## config.mk

```make
export PLATFORM = asap7
export DESIGN_NAME = vta_sim_stall_ctrl
export DESIGN_NICKNAME = d
export VERILOG_FILES = /design/src/rtl/vta_sim_pkg.sv /design/src/rtl/vta_sat_counter.sv /design/src/rtl/vta_sim_stall_ctrl.sv
export SDC_FILE = /design/constraint.sdc
export NUM_CORES = 1
export LEC_CHECK = 0
export BUFFER_PORTS_ARGS = -buffer_cell BUFx2_ASAP7_75t_R
export CORE_MARGIN = 1.2
export CORE_UTILIZATION = 41
export CORNER = WC
export CTS_CLUSTER_DIAMETER = 15
export DETAILED_ROUTE_END_ITERATION = 8
export HOLD_SLACK_MARGIN = 5.0
export SLEW_MARGIN = 20
export SYNTH_ARGS = -nofsm -noshare
export SYNTH_HDL_FRONTEND = slang
export SYNTH_SLANG_ARGS = --single-unit
```

## constraint.sdc

```tcl
# times in ps, capacitances in fF
create_clock -name clock -period 772 [get_ports clock]
set_input_delay 154.4 -clock clock [delete_from_list [all_inputs] [get_ports clock]]
set_output_delay 154.4 -clock clock [all_outputs]
set_load 5 [all_outputs]
```

## src/rtl/vta_sim_pkg.sv

```systemverilog
// Shared types for the tsim stall controller: FSM state encoding and counter width helper.
// No logic, no latency, no backpressure.
package vta_sim_pkg;

    typedef enum logic [1:0] {
        ST_RUN    = 2'd0,
        ST_DRAIN  = 2'd1,
        ST_HALT   = 2'd2,
        ST_RESUME = 2'd3
    } state_e;

    // Wide enough to hold 0..max_outstanding inclusive.
    function automatic int outst_w(input int max_outstanding);
        return $clog2(max_outstanding) + 1;
    endfunction

endpackage

```

## src/rtl/vta_sat_counter.sv

```systemverilog
// Saturating up-counter with synchronous clear; clear wins over increment.
// One-cycle update latency; no backpressure, holds at all-ones.
module vta_sat_counter #(
    parameter int W = 32
) (
    input  logic         clk,
    input  logic         rst_n,
    input  logic         inc,
    input  logic         clr,
    output logic [W-1:0] cnt
);

    localparam logic [W-1:0] ONE = W'(1);

    logic [W-1:0] cnt_q, cnt_d;

    always_comb begin
        cnt_d = cnt_q;
        if (clr) begin
            cnt_d = '0;
        end else if (inc && !(&cnt_q)) begin
            cnt_d = cnt_q + ONE;
        end
    end

    always_ff @(posedge clk or negedge rst_n) begin
        if (!rst_n) begin
            cnt_q <= '0;
        end else begin
            cnt_q <= cnt_d;
        end
    end

    assign cnt = cnt_q;

endmodule

```

## src/rtl/vta_sim_stall_ctrl.sv

```systemverilog
// Freezes the accelerator on a DPI wait: blocks requests, drains bursts, drops clock enable, guarded resume.
// Request path is combinational; accel_en falls one edge after an idle wait and returns RESUME_DLY+1 edges after release.
module vta_sim_stall_ctrl
    import vta_sim_pkg::*;
#(
    parameter  int MAX_OUTSTANDING = 8,
    parameter  int CNT_W           = 32,
    parameter  int RESUME_DLY      = 2,
    localparam int OUTST_W         = outst_w(MAX_OUTSTANDING)
) (
    input  logic               clock,
    input  logic               reset,
    input  logic               dpi_wait,
    input  logic               req_valid_in,
    output logic               req_ready_in,
    output logic               req_valid_out,
    input  logic               req_ready_out,
    input  logic               rsp_valid,
    input  logic               rsp_last,
    output logic               accel_en,
    output logic               halted,
    output logic [OUTST_W-1:0] outstanding,
    input  logic               cnt_clear,
    output logic [CNT_W-1:0]   run_cycles,
    output logic [CNT_W-1:0]   stall_cycles,
    output logic               err_underflow
);

    localparam int                 TMR_W    = (RESUME_DLY > 1) ? $clog2(RESUME_DLY) : 1;
    localparam logic [OUTST_W-1:0] OUT_MAX  = OUTST_W'(MAX_OUTSTANDING);
    localparam logic [OUTST_W-1:0] OUT_ONE  = OUTST_W'(1);
    localparam logic [TMR_W-1:0]   TMR_LOAD = TMR_W'(RESUME_DLY - 1);
    localparam logic [TMR_W-1:0]   TMR_ONE  = TMR_W'(1);

    state_e             state_q, state_d;
    logic [TMR_W-1:0]   tmr_q, tmr_d;
    logic [OUTST_W-1:0] out_q, out_d;
    logic               accel_en_q, halted_q, err_q;
    logic               block, issue, rsp_end, done;

    assign block         = (state_q != ST_RUN) | (out_q == OUT_MAX);
    assign req_valid_out = req_valid_in & ~block;
    assign req_ready_in  = req_ready_out & ~block;
    assign issue         = req_valid_out & req_ready_out;
    assign rsp_end       = rsp_valid & rsp_last;
    assign done          = rsp_end & (out_q != '0);

    always_comb begin
        out_d = out_q;
        case ({issue, done})
            2'b10:   out_d = out_q + OUT_ONE;
            2'b01:   out_d = out_q - OUT_ONE;
            default: out_d = out_q;
        endcase
    end

    always_comb begin
        state_d = state_q;
        tmr_d   = tmr_q;
        case (state_q)
            ST_RUN: begin
                if (dpi_wait) begin
                    state_d = (out_q == '0 && !issue) ? ST_HALT : ST_DRAIN;
                end
            end
            ST_DRAIN: begin
                // Completes even if dpi_wait dropped meanwhile; resume goes through HALT.
                if (out_q == '0) begin
                    state_d = ST_HALT;
                end
            end
            ST_HALT: begin
                if (!dpi_wait) begin
                    state_d = ST_RESUME;
                    tmr_d   = TMR_LOAD;
                end
            end
            ST_RESUME: begin
                if (dpi_wait) begin
                    state_d = ST_HALT;
                end else if (tmr_q == '0) begin
                    state_d = ST_RUN;
                end else begin
                    tmr_d = tmr_q - TMR_ONE;
                end
            end
            default: state_d = ST_RUN;
        endcase
    end

    always_ff @(posedge clock or negedge reset) begin
        if (!reset) begin
            state_q    <= ST_RUN;
            tmr_q      <= '0;
            out_q      <= '0;
            accel_en_q <= 1'b1;
            halted_q   <= 1'b0;
            err_q      <= 1'b0;
        end else begin
            state_q    <= state_d;
            tmr_q      <= tmr_d;
            out_q      <= out_d;
            accel_en_q <= (state_d == ST_RUN) || (state_d == ST_DRAIN);
            halted_q   <= (state_d == ST_HALT);
            if (rsp_end && out_q == '0) begin
                err_q <= 1'b1;
            end
        end
    end

    assign accel_en      = accel_en_q;
    assign halted        = halted_q;
    assign outstanding   = out_q;
    assign err_underflow = err_q;

    vta_sat_counter #(.W(CNT_W)) u_run_cnt (
        .clk   (clock),
        .rst_n (reset),
        .inc   (accel_en_q),
        .clr   (cnt_clear),
        .cnt   (run_cycles)
    );

    vta_sat_counter #(.W(CNT_W)) u_stall_cnt (
        .clk   (clock),
        .rst_n (reset),
        .inc   (~accel_en_q),
        .clr   (cnt_clear),
        .cnt   (stall_cycles)
    );

endmodule

```

Yosys cells after proc, flatten, opt, wreduce, memory -nomap -nowiden
Index checks and enable logic that the tools add are counted.
{"block": "classes", "add_sub_neg": 5, "eq_ne": 10, "n_mux": 16, "bitwise": 8, "n_reduce_logical": 20}
{"operator": "$mux 32", "n": 4}
{"operator": "$add 32x1->32 const B", "n": 2}
{"operator": "$reduce_and 32->1", "n": 2}
{"operator": "$mux 2", "n": 6}
{"operator": "$reduce_bool 2->1", "n": 5}
{"operator": "$eq 2x2->1 const B", "n": 4}
{"operator": "$pmux 2 s4", "n": 1}
{"operator": "$pmux 4 s2", "n": 1}
{"operator": "$eq 2x1->1 const B", "n": 3}
{"operator": "$and 1x1->1", "n": 5}
{"operator": "$add 4x1->4 const B", "n": 1}
{"operator": "$eq 4x4->1 const B", "n": 1}
{"operator": "$logic_and 1x1->1", "n": 4}
{"operator": "$logic_not 2->1", "n": 2}
{"operator": "$logic_not 4->1", "n": 1}
{"operator": "$ne 2x2->1 const B", "n": 2}
{"operator": "$reduce_bool 4->1", "n": 1}
{"operator": "$sub 4x1->4 const B", "n": 1}
{"operator": "$logic_not 1->1", "n": 3}
{"operator": "$mux 1", "n": 3}
{"operator": "$reduce_and 3->1", "n": 1}
{"operator": "$not 1->1", "n": 2}
{"operator": "$pmux 1 s2", "n": 1}
{"operator": "$logic_or 1x1->1", "n": 1}
{"operator": "2 further kinds", "n": 2}
{"block": "totals", "regBits": 74, "in_bits": 8, "output_inout_bits": 73, "word_cells": 67}

Depth between registers and ports, before layout
Gate-level depths: netlist of the first run.
{"block": "depth", "word_depth": 12, "ltp_mapped": 9, "ltp_nobuf": 8}

By module
A second synthesis of the first run with hierarchy kept.
{"block": "hier_totals", "hier_cells": 511, "hier_area_um2": 70.276}
{"module": "vta_sat_counter", "instances": 2, "cells_per_inst": 222, "area_per_inst_um2": 30.574, "seq_area_each_um2": 12.131}
{"module": "vta_sim_stall_ctrl", "instances": 1, "cells_per_inst": 67, "area_per_inst_um2": 9.127, "seq_area_each_um2": 3.791}

Worst setup path after synthesis of the first run
No wires, ideal clock.
{"block": "synth_timing", "path_type": "register to register", "startpoint": "reg u_run_cnt.cnt_q[1] (netlist: u_run_cnt.cnt[1])", "endpoint": "reg u_run_cnt.cnt_q[23] (netlist: u_run_cnt.cnt[23])", "setup_ps": 10.6, "arrival_time_ps": 538.9, "required_ps": 761.4, "slack_ps": 222.5, "path_stages_with_launch": 8, "path_buffers": 1, "period_less_slack_ps": 549.5, "cell_sequence": "DFFASRHQNx1 OR5x2 OR3x2 OR3x2 OR3x2 OR2x2 OA211x2 BUFx6f"}
{"block": "synth_between", "elab_chain_cells": 4, "word_cells_on_any_way": 7, "classes_between": "1 x add/sub; 2 x mux; 4 x reduce/logical"}
{"item": "start, declared", "line": "vta_sat_counter.sv:15", "text": "logic [W-1:0] cnt_q, cnt_d;"}
{"item": "start signal, assigned", "line": "vta_sat_counter.sv:30", "text": "cnt_q <= cnt_d;"}
{"item": "branches (longest 4 deep; another with $add 32x1->32)"}
Parallel ways; which one is timed is not known. The select of a mux whose other input is x is not followed.
A chain may end at the register's enable or synchronous reset.

Final worst setup path of the first run
{"block": "layout_timing", "startpoint": "reg u_stall_cnt.cnt_q[21] (netlist: u_stall_cnt.cnt[21])", "endpoint": "reg u_stall_cnt.cnt_q[28] (netlist: u_stall_cnt.cnt[28])"}
{"block": "layout_between", "elab_chain_cells": 4, "word_cells_on_any_way": 7, "classes_between": "1 x add/sub; 2 x mux; 4 x reduce/logical"}
{"item": "start, declared", "line": "vta_sat_counter.sv:15"}
{"item": "start signal, assigned", "line": "vta_sat_counter.sv:30"}
{"item": "branches (longest 4 deep; another with $add 32x1->32)"}
Parallel ways; which one is timed is not known. The select of a mux whose other input is x is not followed.

==> results of run 1 <==
-- flip-flops by register name (all words and copies together) (netlist names) --
name             flops
state_q              2
u_run_cnt.cnt       32
outstanding          4
halted               1
accel_en             1
err_underflow        1
tmr_q                1
u_stall_cnt.cnt     32
-- routing by layer --
layer	wire, microns	global-route usage, %
M7	0	0
M6	0	0
M5	44	2.73
M4	93	2.14
M3	633	13.7
M2	526	16.8
-- synth_stat cells, types with 3 or more instances --
library cell / count / area, sq um
AND2x2: 17 / 1.49
AND3x1: 15 / 1.31
AND4x1: 6 / 0.612
AND5x1: 4 / 0.467
AO21x1: 16 / 1.40
AOI211x1: 9 / 1.57
AOI21x1: 8 / 0.933
BUFx2: 31 / 2.26
BUFx3: 4 / 0.350
DFFASRHQNx1: 74 / 28.1
INVx1: 82 / 3.59
NAND2x1: 12 / 1.05
NOR2x1: 11 / 0.962
NOR3x1: 7 / 1.12
OA211x2: 20 / 2.33
OA21x2: 18 / 1.84
OAI21x1: 23 / 2.68
OR2x2: 12 / 1.05
OR2x4: 6 / 0.700
OR3x1: 21 / 1.84
OR3x2: 3 / 0.306
OR4x1: 19 / 1.94
OR5x1: 8 / 0.933
XNOR2x2: 17 / 2.73
-- through the flow --
stage                     utilization, %  setup slack [ps]
after floorplan                        -               223
after global placement              48.3               118
after detailed placement            48.3               109
after CTS                           49.8               103
after global routing                49.9               140
final                               49.9               155
-- worst max-delay path: stages (launching register included) --
cell         delay [ps]
DFFASRHQNx1         115
OR5x1                99
OR5x1                78
OR3x1                90
OAI21x1              64
BUFx3                56
OR5x1                43
AND3x1               40
-- path summary, 6_finish.rpt --
check                               startpoint                  end  slack (ps)  cells after the start
max                        u_stall_cnt.cnt[21]  u_stall_cnt.cnt[28]         155                      7
min                                      reset    u_run_cnt.cnt[20]          83                      1
max reg2reg                u_stall_cnt.cnt[21]  u_stall_cnt.cnt[28]         155                      7
min reg2reg                      err_underflow        err_underflow          83                      1
max in group asynchronous                reset  u_stall_cnt.cnt[20]         517                      2
min in group clock               err_underflow        err_underflow          83                      1
-- kinds of logic after synthesis --
logic type      Yosys count
other cells               1
xor+xnor                 18
fa+ha+maj                 1
buf+inv                 119
simple gates            146
flops                    74
compound gates           98
-- power groups by stage --
stage / combinational, uW / clock, uW / sequential (uW)
6_report: 65.1 / 71.9 / 72.6
4_1_cts: 64.2 / 73.4 / 72.6
2_1_floorplan: 54.5 / 0 / 73.6
5_1_grt: 68.4 / 76.8 / 73.4
3_3_place_gp: 63.7 / 0 / 74.1
3_5_place_dp: 64.1 / 0 / 74.2
-- area by class of cell --
cell class	instances	area (sq um)
Clock buffer	15	2.08
Clock inverter	1	0.102
Fill cell	850	75.3
Inverter	82	3.60
Multi-Input combinational cell	263	28.9
Sequential cell	74	28.1
Tap cell	90	2.62
Tie cell	74	3.24
Timing Repair Buffer	86	6.36
==> results.md, run 1 <==
- Top FF cell, synth: DFFASRHQNx1
- Tcrit/Tclk final: about 80%
- Worst EP arrival: roughly 680 ps
- Clock buffer depth: 2
- Yosys warnings: 1
- # IOs: between 80 and 90
- # resized after CTS: 0
- Placed cells: ~670
- Die ar.: around 220 sq um
- All-Layer GR Usage: under 10%
- Clock power frac: between 30% and 40%
- Final Skew: about 7.4 ps
- Hold WC Path Type: primary input to async pin
- Post-DP HPWL: between 900 and 1000 microns
- # rows: 45
- Hold buffer count at CTS: 0
- Drt drc: 0
- Seq/Total Area, Yosys: between 40 and 50%
- Total power: about 210 uW
- CTS buffer count: 9
- First-pass GRT wire length: about 2100 microns
- Worst setup path class: flop to flop
- Setup violators final: 0
- Worst EP required: between 800 and 900 ps
- Htree depth: 3
- Syn Area/Cell: around 0.14 sq um
- RSZ-0062 raised after global routing: false
- Hold WS: roughly 83 ps
- Global route overflow: 0
- DR pass1 iterations: 3
- TritonCTS clock tree: built
- Fin. Hold Viols: 0
- Core area: between 150 and 200 sq um
- Area grow syn2layout: 18.1%
- Fin Setup TNS: 0 ps
- Largest family of logic cells by synthesized area: simple AND/OR/NAND/NOR gates
- Most common cell after layout, fill and taps aside: BUFx2
- Adder-cell share of the synthesized area: less than 1%
- Synth Cell Area: between 60 and 70 sq um
- Sw Share: approximately two fifths
- Finished Layout Cells: between 600 and 700
- Mapped Cells: 457
- Compound-Gate Fraction of Synth Area: between 15 and 20%
- Sequential share of power: roughly 35%
- Share of layout cells above drive strength 1: between 30 and 40%
- Xor and xnor area share after synthesis: about 4.6%
- Final Cell Area: 75.0 sq um
- Post-synthesis simple-gate area fraction: between 20% and 30%
- Ys async rst share: 100%
- Number of global-route vias before repair: roughly 4100
- Root Driver: BUFx4
- Port bufs: 80
- F_max: between 1500 and 2000 MHz
- Total Routed Length: between 1000 and 1500 microns
- Slew @ Worst Pin: around 210 ps
- Die Y: 14.8 microns
- Status: complete, no violations
- Routed Antenna Nets: 0
- Worst-Skew Late Latency: between 90 and 100 ps
- Post-CTS Setup Inserts: 0
- Initial Util: a little over two fifths
- Leakage: 0.852 uW
- Tmin final: slightly above 600 ps
- Die width: about 15 microns
- NumNets Final: 599
- Crit path max fanout: 11
- DP Area: approximately 73 sq um
- Vias: ~4600
- Most frequent cells in the layout: BUFx2 (82), INVx1 (81), DFFASRHQNx1 (74), TIEHIx1 (74), OAI21x1 (23)
- Max-cap violations: 0
- Post-synth cell types: 35
- Initial DRC Count: between 100 and 150
- CP startpoint kind: flop
- GPL Wtd Cong: about 0.54
- ANT cells: 0
- Slew Viols, Final: 0
- Type of destination of the critical path: flop
- P_sw: slightly above 80 uW
- Combinational Power Share: a little under a third
- P per Cell Area: 2790 nW/um^2
- Vias per cell: around 6.7
- Rel. slew slack: around a third
- Routed WL per cell: around 1.9 microns
- Flops & latches, synth: 74
- Pin count of the biggest net entering global routing: 43
- # clock sinks: 74
- Peak VDD IR: between 0.0009 and 0.001 V
- Internal power: ~130 uW
- Clock-pin slew on the worst setup and hold paths: around 35 ps
(Power assumes the default switching activity.)
==> run 2: changes to the inputs <==
Clock period 772 ps to 580 ps, I/O delays scaled along.
==> results.md, run 2 (same netlist as run 1, synthesis figures left out) <==
- Status: complete, no violations (unchanged)
- Die width: 14.8 microns (unchanged)
- Root Driver: BUFx4 (unchanged)
- Largest stage delay on the critical path: 106 ps (was 115 ps)
- Slew @ Worst Pin: 217 ps (was 213 ps)
- Global route overflow: 0 (unchanged)
- Drt drc: 0 (unchanged)
- F_max: 1810 MHz (was 1620 MHz)
- Placed cells: 694 (was 667)
- Slowest cell on crit path: DFFASRHQNx1 (unchanged)
- Routed WL per cell: 1.84 microns (was 1.89 microns)
- Type of destination of the critical path: flop (unchanged)
- Reg area: 28.1 sq um (unchanged)
- Fin. Hold Viols: 0 (unchanged)
- Worst-Skew Late Latency: 94 ps (about the same)
- Footprint of the multi-input gates: 28.9 sq um (about the same)
- ANT cells: 0 (unchanged)
- Share of layout cells above drive strength 1: 36.8% (was 33.9%)
- Tcrit/Tclk final: 95.4% (was 79.9%)
- Rel. slew slack: 32.3% (was 33.4%)
- DR pass1 iterations: 4 (was 3)
- Clock buffer depth: 2 (unchanged)
- Crit-path cells: OR5x1, OR5x1, OR3x2, OAI21x1, BUFx2, OA21x2, OA21x2 (was OR5x1, OR5x1, OR3x1, OAI21x1, BUFx3, OR5x1, AND3x1)
- Die Y: 14.8 microns (unchanged)
- Area grow syn2layout: 20.4% (was 18.1%)
- NumNets Final: 624 (was 599)
- Pin count of the biggest net entering global routing: 46 (was 43)
- Htree depth: 3 (unchanged)
- Hold buffer count at CTS: 0 (unchanged)
- Total Routed Length: 1310 microns (was 1300 microns)
- # IOs: 81 (unchanged)
- Family with the most delay on the worst path: simple AND/OR/NAND/NOR gates (unchanged)
- Critical path buffer and inverter count: 1 (unchanged)
- Leakage: 0.881 uW (was 0.852 uW)
- Number of global-route vias before repair: 4408 (was 4097)
- All-Layer GR Usage: 7.34% (was 7.22%)
- Core area: 150 sq um (unchanged)
- Tmin final: 553 ps (was 617 ps)
- GPL Wtd Cong: 0.527 (was 0.538)
- Die ar.: 220 sq um (unchanged)
- CTS buffer count: 9 (unchanged)
- Number of cells on the critical path: 7 (unchanged)
- Port bufs: 80 (unchanged)
- CP startpoint kind: flop (unchanged)
- Most frequent cells in the layout: BUFx2 (107), INVx1 (81), DFFASRHQNx1 (74), TIEHIx1 (74), OAI21x1 (23) (was BUFx2 (82), INVx1 (81), DFFASRHQNx1 (74), TIEHIx1 (74), OAI21x1 (23))
- Final Skew: 6.98 ps (was 7.44 ps)
- Routed Antenna Nets: 0 (unchanged)
- Initial Util: 42.3% (unchanged)
- Total power: 268 uW (was 210 uW)
- Setup violators final: 0 (unchanged)
- # rows: 45 (unchanged)
- Peak VDD IR: 0.00115 V (was 0.000959 V)
- # clock sinks: 74 (unchanged)
- Worst EP required: 645 ps (was 836 ps)
- Clock-pin slew on the worst setup and hold paths: 34 ps (was 35 ps)
- Post-DP HPWL: 979 microns (was 952 microns)
- Most common cell after layout, fill and taps aside: BUFx2 (unchanged)
- Worst EP arrival: 618 ps (was 681 ps)
- Slew Viols, Final: 0 (unchanged)
- Fin Setup TNS: 0 ps (unchanged)
- Max-cap violations: 0 (unchanged)
- Finished Layout Cells: 710 (was 685)
- Vias: 4645 (was 4573)
- Worst setup path class: flop to flop (unchanged)
- First-pass GRT wire length: 2140 microns (was 2080 microns)
- TritonCTS clock tree: built (unchanged)
- Util after Layout: 50.9% (was 49.9%)
- FF-to-FF path depth: 7 (unchanged)
- Vias per cell: 6.54 (was 6.68)
- Hold WC Path Type: primary input to async pin (unchanged)
- P per Cell Area: 3500 nW/um^2 (was 2790 nW/um^2)
- RSZ-0062 raised after global routing: false (unchanged)
- Fillcell total: 845 (was 850)
- Initial DRC Count: 76 (was 116)
- Post-CTS Setup Inserts: 0 (unchanged)
- Crit path max fanout: 14 (was 11)
-- run 2: report_power, final --
| part | internal, uW | leakage, uW | switching [uW] |
|---|---|---|---|
| clock | 41.8 | 0.0319 | 41.8 |
| sequential | 85.1 | 0.140 | 10.0 |
| combinational | 32.1 | 0.709 | 55.9 |
| total | 159 | 0.881 | 108 |
-- run 2: layer usage --
| metal | routed length (microns) | part of all wire, % | GRT usage (%) |
|---|---|---|---|
| M2 | 528 | 40 | 16.7 |
| M3 | 629 | 48 | 14.1 |
| M4 | 96 | 7.4 | 2.30 |
| M5 | 50 | 3.8 | 2.89 |
| M6 | 0 | 0 | 0 |
| M7 | 0 | 0 | 0 |
-- run 2: area by class of cell --
cell class              count  area share, %
tie cells                  74           4.23
repair buffers            111           10.7
inverters                  82           4.71
multi-input cells         263           37.8
clock buffers              13           2.12
well taps                  90           3.43
clock inverters             3          0.324
flip-flops and latches     74           36.7
-- run 2: path summary, 6_finish.rpt --
kind / startpoint / slack [ps] / end
setup / recovery: u_stall_cnt.cnt[22] / 27 / u_stall_cnt.cnt[0]
hold / removal: reset / 49 / u_run_cnt.cnt[21]
setup reg to reg: u_stall_cnt.cnt[22] / 27 / u_stall_cnt.cnt[0]
hold reg to reg: err_underflow / 82 / err_underflow
max in group asynchronous: reset / 372 / u_stall_cnt.cnt[10]
min in group clock: rsp_last / 55 / err_underflow
-- run 2: stage by stage --
| stage | hold WS (ps) | setup WS, ps | cell area, sq um |
|---|---|---|---|
| floorplan | 73.2 | 30.5 | 66.7 |
| global placement | 83.6 | 28.9 | 74.6 |
| detailed placement | 83.1 | 18.4 | 74.6 |
| CTS | 50.7 | 11.3 | 76.5 |
| global route | 46.1 | 9.79 | 76.5 |
| finish | 49.4 | 26.8 | 76.5 |
-- run 2: what timing repair did --
action                                 CTS  global route
gates resized for setup                  0             1
endpoints found under the hold margin    0             0
setup endpoints to repair                0             3
==> run 3: changes to the inputs <==
Settings changed: CTS_BUF_LIST set to BUFx8_ASAP7_75t_R.
==> results.md, run 3 (same netlist as run 1, synthesis figures left out) <==
- Family with the most delay on the worst path: simple AND/OR/NAND/NOR gates (unchanged)
- Initial Util: 42.3% (unchanged)
- Root Driver: BUFx8 (was BUFx4)
- TritonCTS clock tree: built (unchanged)
- Max-cap violations: 0 (unchanged)
- Die Y: 14.8 microns (unchanged)
- Fin worst setup slack: 27.8 ps (was 26.8 ps)
- First-pass GRT wire length: 2140 microns (about the same)
- Sw Share: 37.9% (was 40.2%)
- Final Skew: 4.41 ps (was 6.98 ps)
- Clock power frac: 36.2% (was 31.2%)
- Port bufs: 80 (unchanged)
- Worst EP required: 627 ps (was 645 ps)
- Total Routed Length: 1300 microns (was 1310 microns)
- Slew Viols, Final: 0 (unchanged)
- Most frequent cells in the layout: BUFx2 (107), INVx1 (81), DFFASRHQNx1 (74), TIEHIx1 (74), OAI21x1 (23) (unchanged)
- Routed Antenna Nets: 0 (unchanged)
- Tmin final: 552 ps (was 553 ps)
- Worst-Skew Late Latency: 77 ps (was 94 ps)
- Most used cell, CP: OR5x1
- Htree depth: 3 (unchanged)
- F_max: 1810 MHz (about the same)
- Most common cell after layout, fill and taps aside: BUFx2 (unchanged)
- Leakage: 0.896 uW (was 0.881 uW)
- Hold WC Path Type: primary input to async pin (unchanged)
- FF-to-FF path depth: 7 (unchanged)
- # rows: 45 (unchanged)
- Highest Signal Layer: M5 (unchanged)
- Setup violators final: 0 (unchanged)
- DR pass1 iterations: 4 (unchanged)
- Die width: 14.8 microns (unchanged)
- All-Layer GR Usage: 7.35% (was 7.34%)
- Post-DP HPWL: 979 microns (unchanged)
- Die ar.: 220 sq um (unchanged)
- Global route overflow: 0 (unchanged)
- Crit-path cells: OR5x1, OR5x1, OR3x2, OAI21x1, BUFx2, OR4x1, AND3x1 (was OR5x1, OR5x1, OR3x2, OAI21x1, BUFx2, OA21x2, OA21x2)
- Tcrit/Tclk final: 95.2% (was 95.4%)
- Combinational Power Share: 30.7% (was 33.2%)
- Worst slack, placed: 18.4 ps (unchanged)
- Routed WL per cell: 1.83 microns (was 1.84 microns)
- Fin. Hold Viols: 0 (unchanged)
- CTS buffer count: 9 (unchanged)
- Clock buffer depth: 2 (unchanged)
- # IOs: 81 (unchanged)
- GPL Wtd Cong: 0.527 (unchanged)
- NumNets Final: 624 (unchanged)
- Fillcell total: 846 (was 845)
- Slowest cell on crit path: DFFASRHQNx1 (unchanged)
- Hold WS: 69.0 ps (was 49.4 ps)
- Share of layout cells above drive strength 1: 36.8% (unchanged)
- M4 wire len: 107 microns (was 96 microns)
- Worst EP arrival: 599 ps (was 618 ps)
- R2r startpoint: u_stall_cnt.cnt[22] (unchanged)
- Initial DRC Count: 106 (was 76)
- Status: complete, no violations (unchanged)
- Drt drc: 0 (unchanged)
- Rel. slew slack: 31.4% (was 32.3%)
- Largest stage delay on the critical path: 103 ps (was 106 ps)
- Flop2flop setup slack: 28 ps (was 27 ps)
- Slew @ Worst Pin: 220 ps (was 217 ps)
- Internal power: 179 uW (was 159 uW)
- M3 wire len: 626 microns (was 629 microns)
- CP startpoint kind: flop (unchanged)
- Routed M2 length: 519 microns (was 528 microns)
- Core area: 150 sq um (unchanged)
- Type of destination of the critical path: flop (unchanged)
- Worst setup path class: flop to flop (unchanged)
- Fin Setup TNS: 0 ps (unchanged)
- Area grow syn2layout: 21.4% (was 20.4%)
- Crit Reg-Reg Endpoint: u_stall_cnt.cnt[11] (was u_stall_cnt.cnt[0])
- Pin count of the biggest net entering global routing: 46 (unchanged)
- Critical path buffer and inverter count: 1 (unchanged)
- Crit path max fanout: 14 (unchanged)
- Vias: 4652 (was 4645)
- Vias per cell: 6.55 (was 6.54)
- P per Cell Area: 3750 nW/um^2 (was 3500 nW/um^2)
- Peak VDD IR: 0.00129 V (was 0.00115 V)
- Clock-pin slew on the worst setup and hold paths: 23 ps (was 34 ps)
- Number of global-route vias before repair: 4391 (was 4408)
- Sequential share of power: 33.1% (was 35.6%)
- RSZ-0062 raised after global routing: false (unchanged)
- ANT cells: 0 (unchanged)
- # clock sinks: 74 (unchanged)
- P_sw: 110 uW (was 108 uW)
-- run 3: cell types whose count changed in the layout (fill, tap and decap cells not counted) --
| cell | delta |
|---|---|
| BUFx8 | +9 |
| BUFx4 | -9 |
-- run 3: stage by stage --
stage,utilization [%],cells,power [uW],cell area [sq um]
4_1_cts,51.3,710,292,77.1
5_1_grt,51.3,710,301,77.1
3_5_place_dp,49.6,694,187,74.6
2_1_floorplan,-,530,170,66.7
3_3_place_gp,49.6,694,186,74.6
6_report,51.3,710,289,77.1
-- run 3: power by group through the flow --
stage | registers (uW) | logic [uW] | clock network, uW
detailed placement | 97.3 | 89.4 | 0
CTS | 95.8 | 89.5 | 107
finish | 95.8 | 88.7 | 105
global route | 96.5 | 93.7 | 111
floorplan | 97.9 | 72.4 | 0
global placement | 97.4 | 88.5 | 0
-- run 3: layout make-up --
cell class | instances | area [sq um] | area share (%)
Timing Repair Buffer | 111 | 8.15 | 10.6
Inverter | 82 | 3.60 | 4.67
Multi-Input combinational cell | 263 | 28.9 | 37.5
Sequential cell | 74 | 28.1 | 36.4
Clock buffer | 13 | 2.27 | 2.95
Tap cell | 90 | 2.62 | 3.40
Tie cell | 74 | 3.24 | 4.20
Clock inverter | 3 | 0.248 | 0.321
-- run 3: repair_timing --
| action | in CTS | in global routing |
|---|---|---|
| hold buffers | 0 | 0 |
| endpoints found under the setup margin | 0 | 3 |
| gates resized for setup | 0 | 1 |
| setup buffers | 0 | 0 |
-- run 3: how the worst max path moves through the flow --
stage	start	endpoint	slack, ps	depth (start not counted)
6_report	u_stall_cnt.cnt[22]	u_stall_cnt.cnt[11]	28	7
3_5_place_dp	u_stall_cnt.cnt[22]	u_stall_cnt.cnt[6]	18	7
3_3_place_gp	u_stall_cnt.cnt[22]	u_stall_cnt.cnt[11]	29	7
4_1_cts	u_stall_cnt.cnt[22]	u_stall_cnt.cnt[0]	14	7
5_1_grt	u_stall_cnt.cnt[22]	u_stall_cnt.cnt[11]	12	7
2_1_floorplan	u_run_cnt.cnt[1]	u_run_cnt.cnt[23]	31	7
-- run 3: metal layers --
layer / track usage [%] / vias to the layer above
M7: 0 / -
M6: 0 / 0
M5: 2.94 / 0
M4: 2.25 / 59
M3: 14.1 / 249
M2: 16.6 / 2576
M1: - / 1768
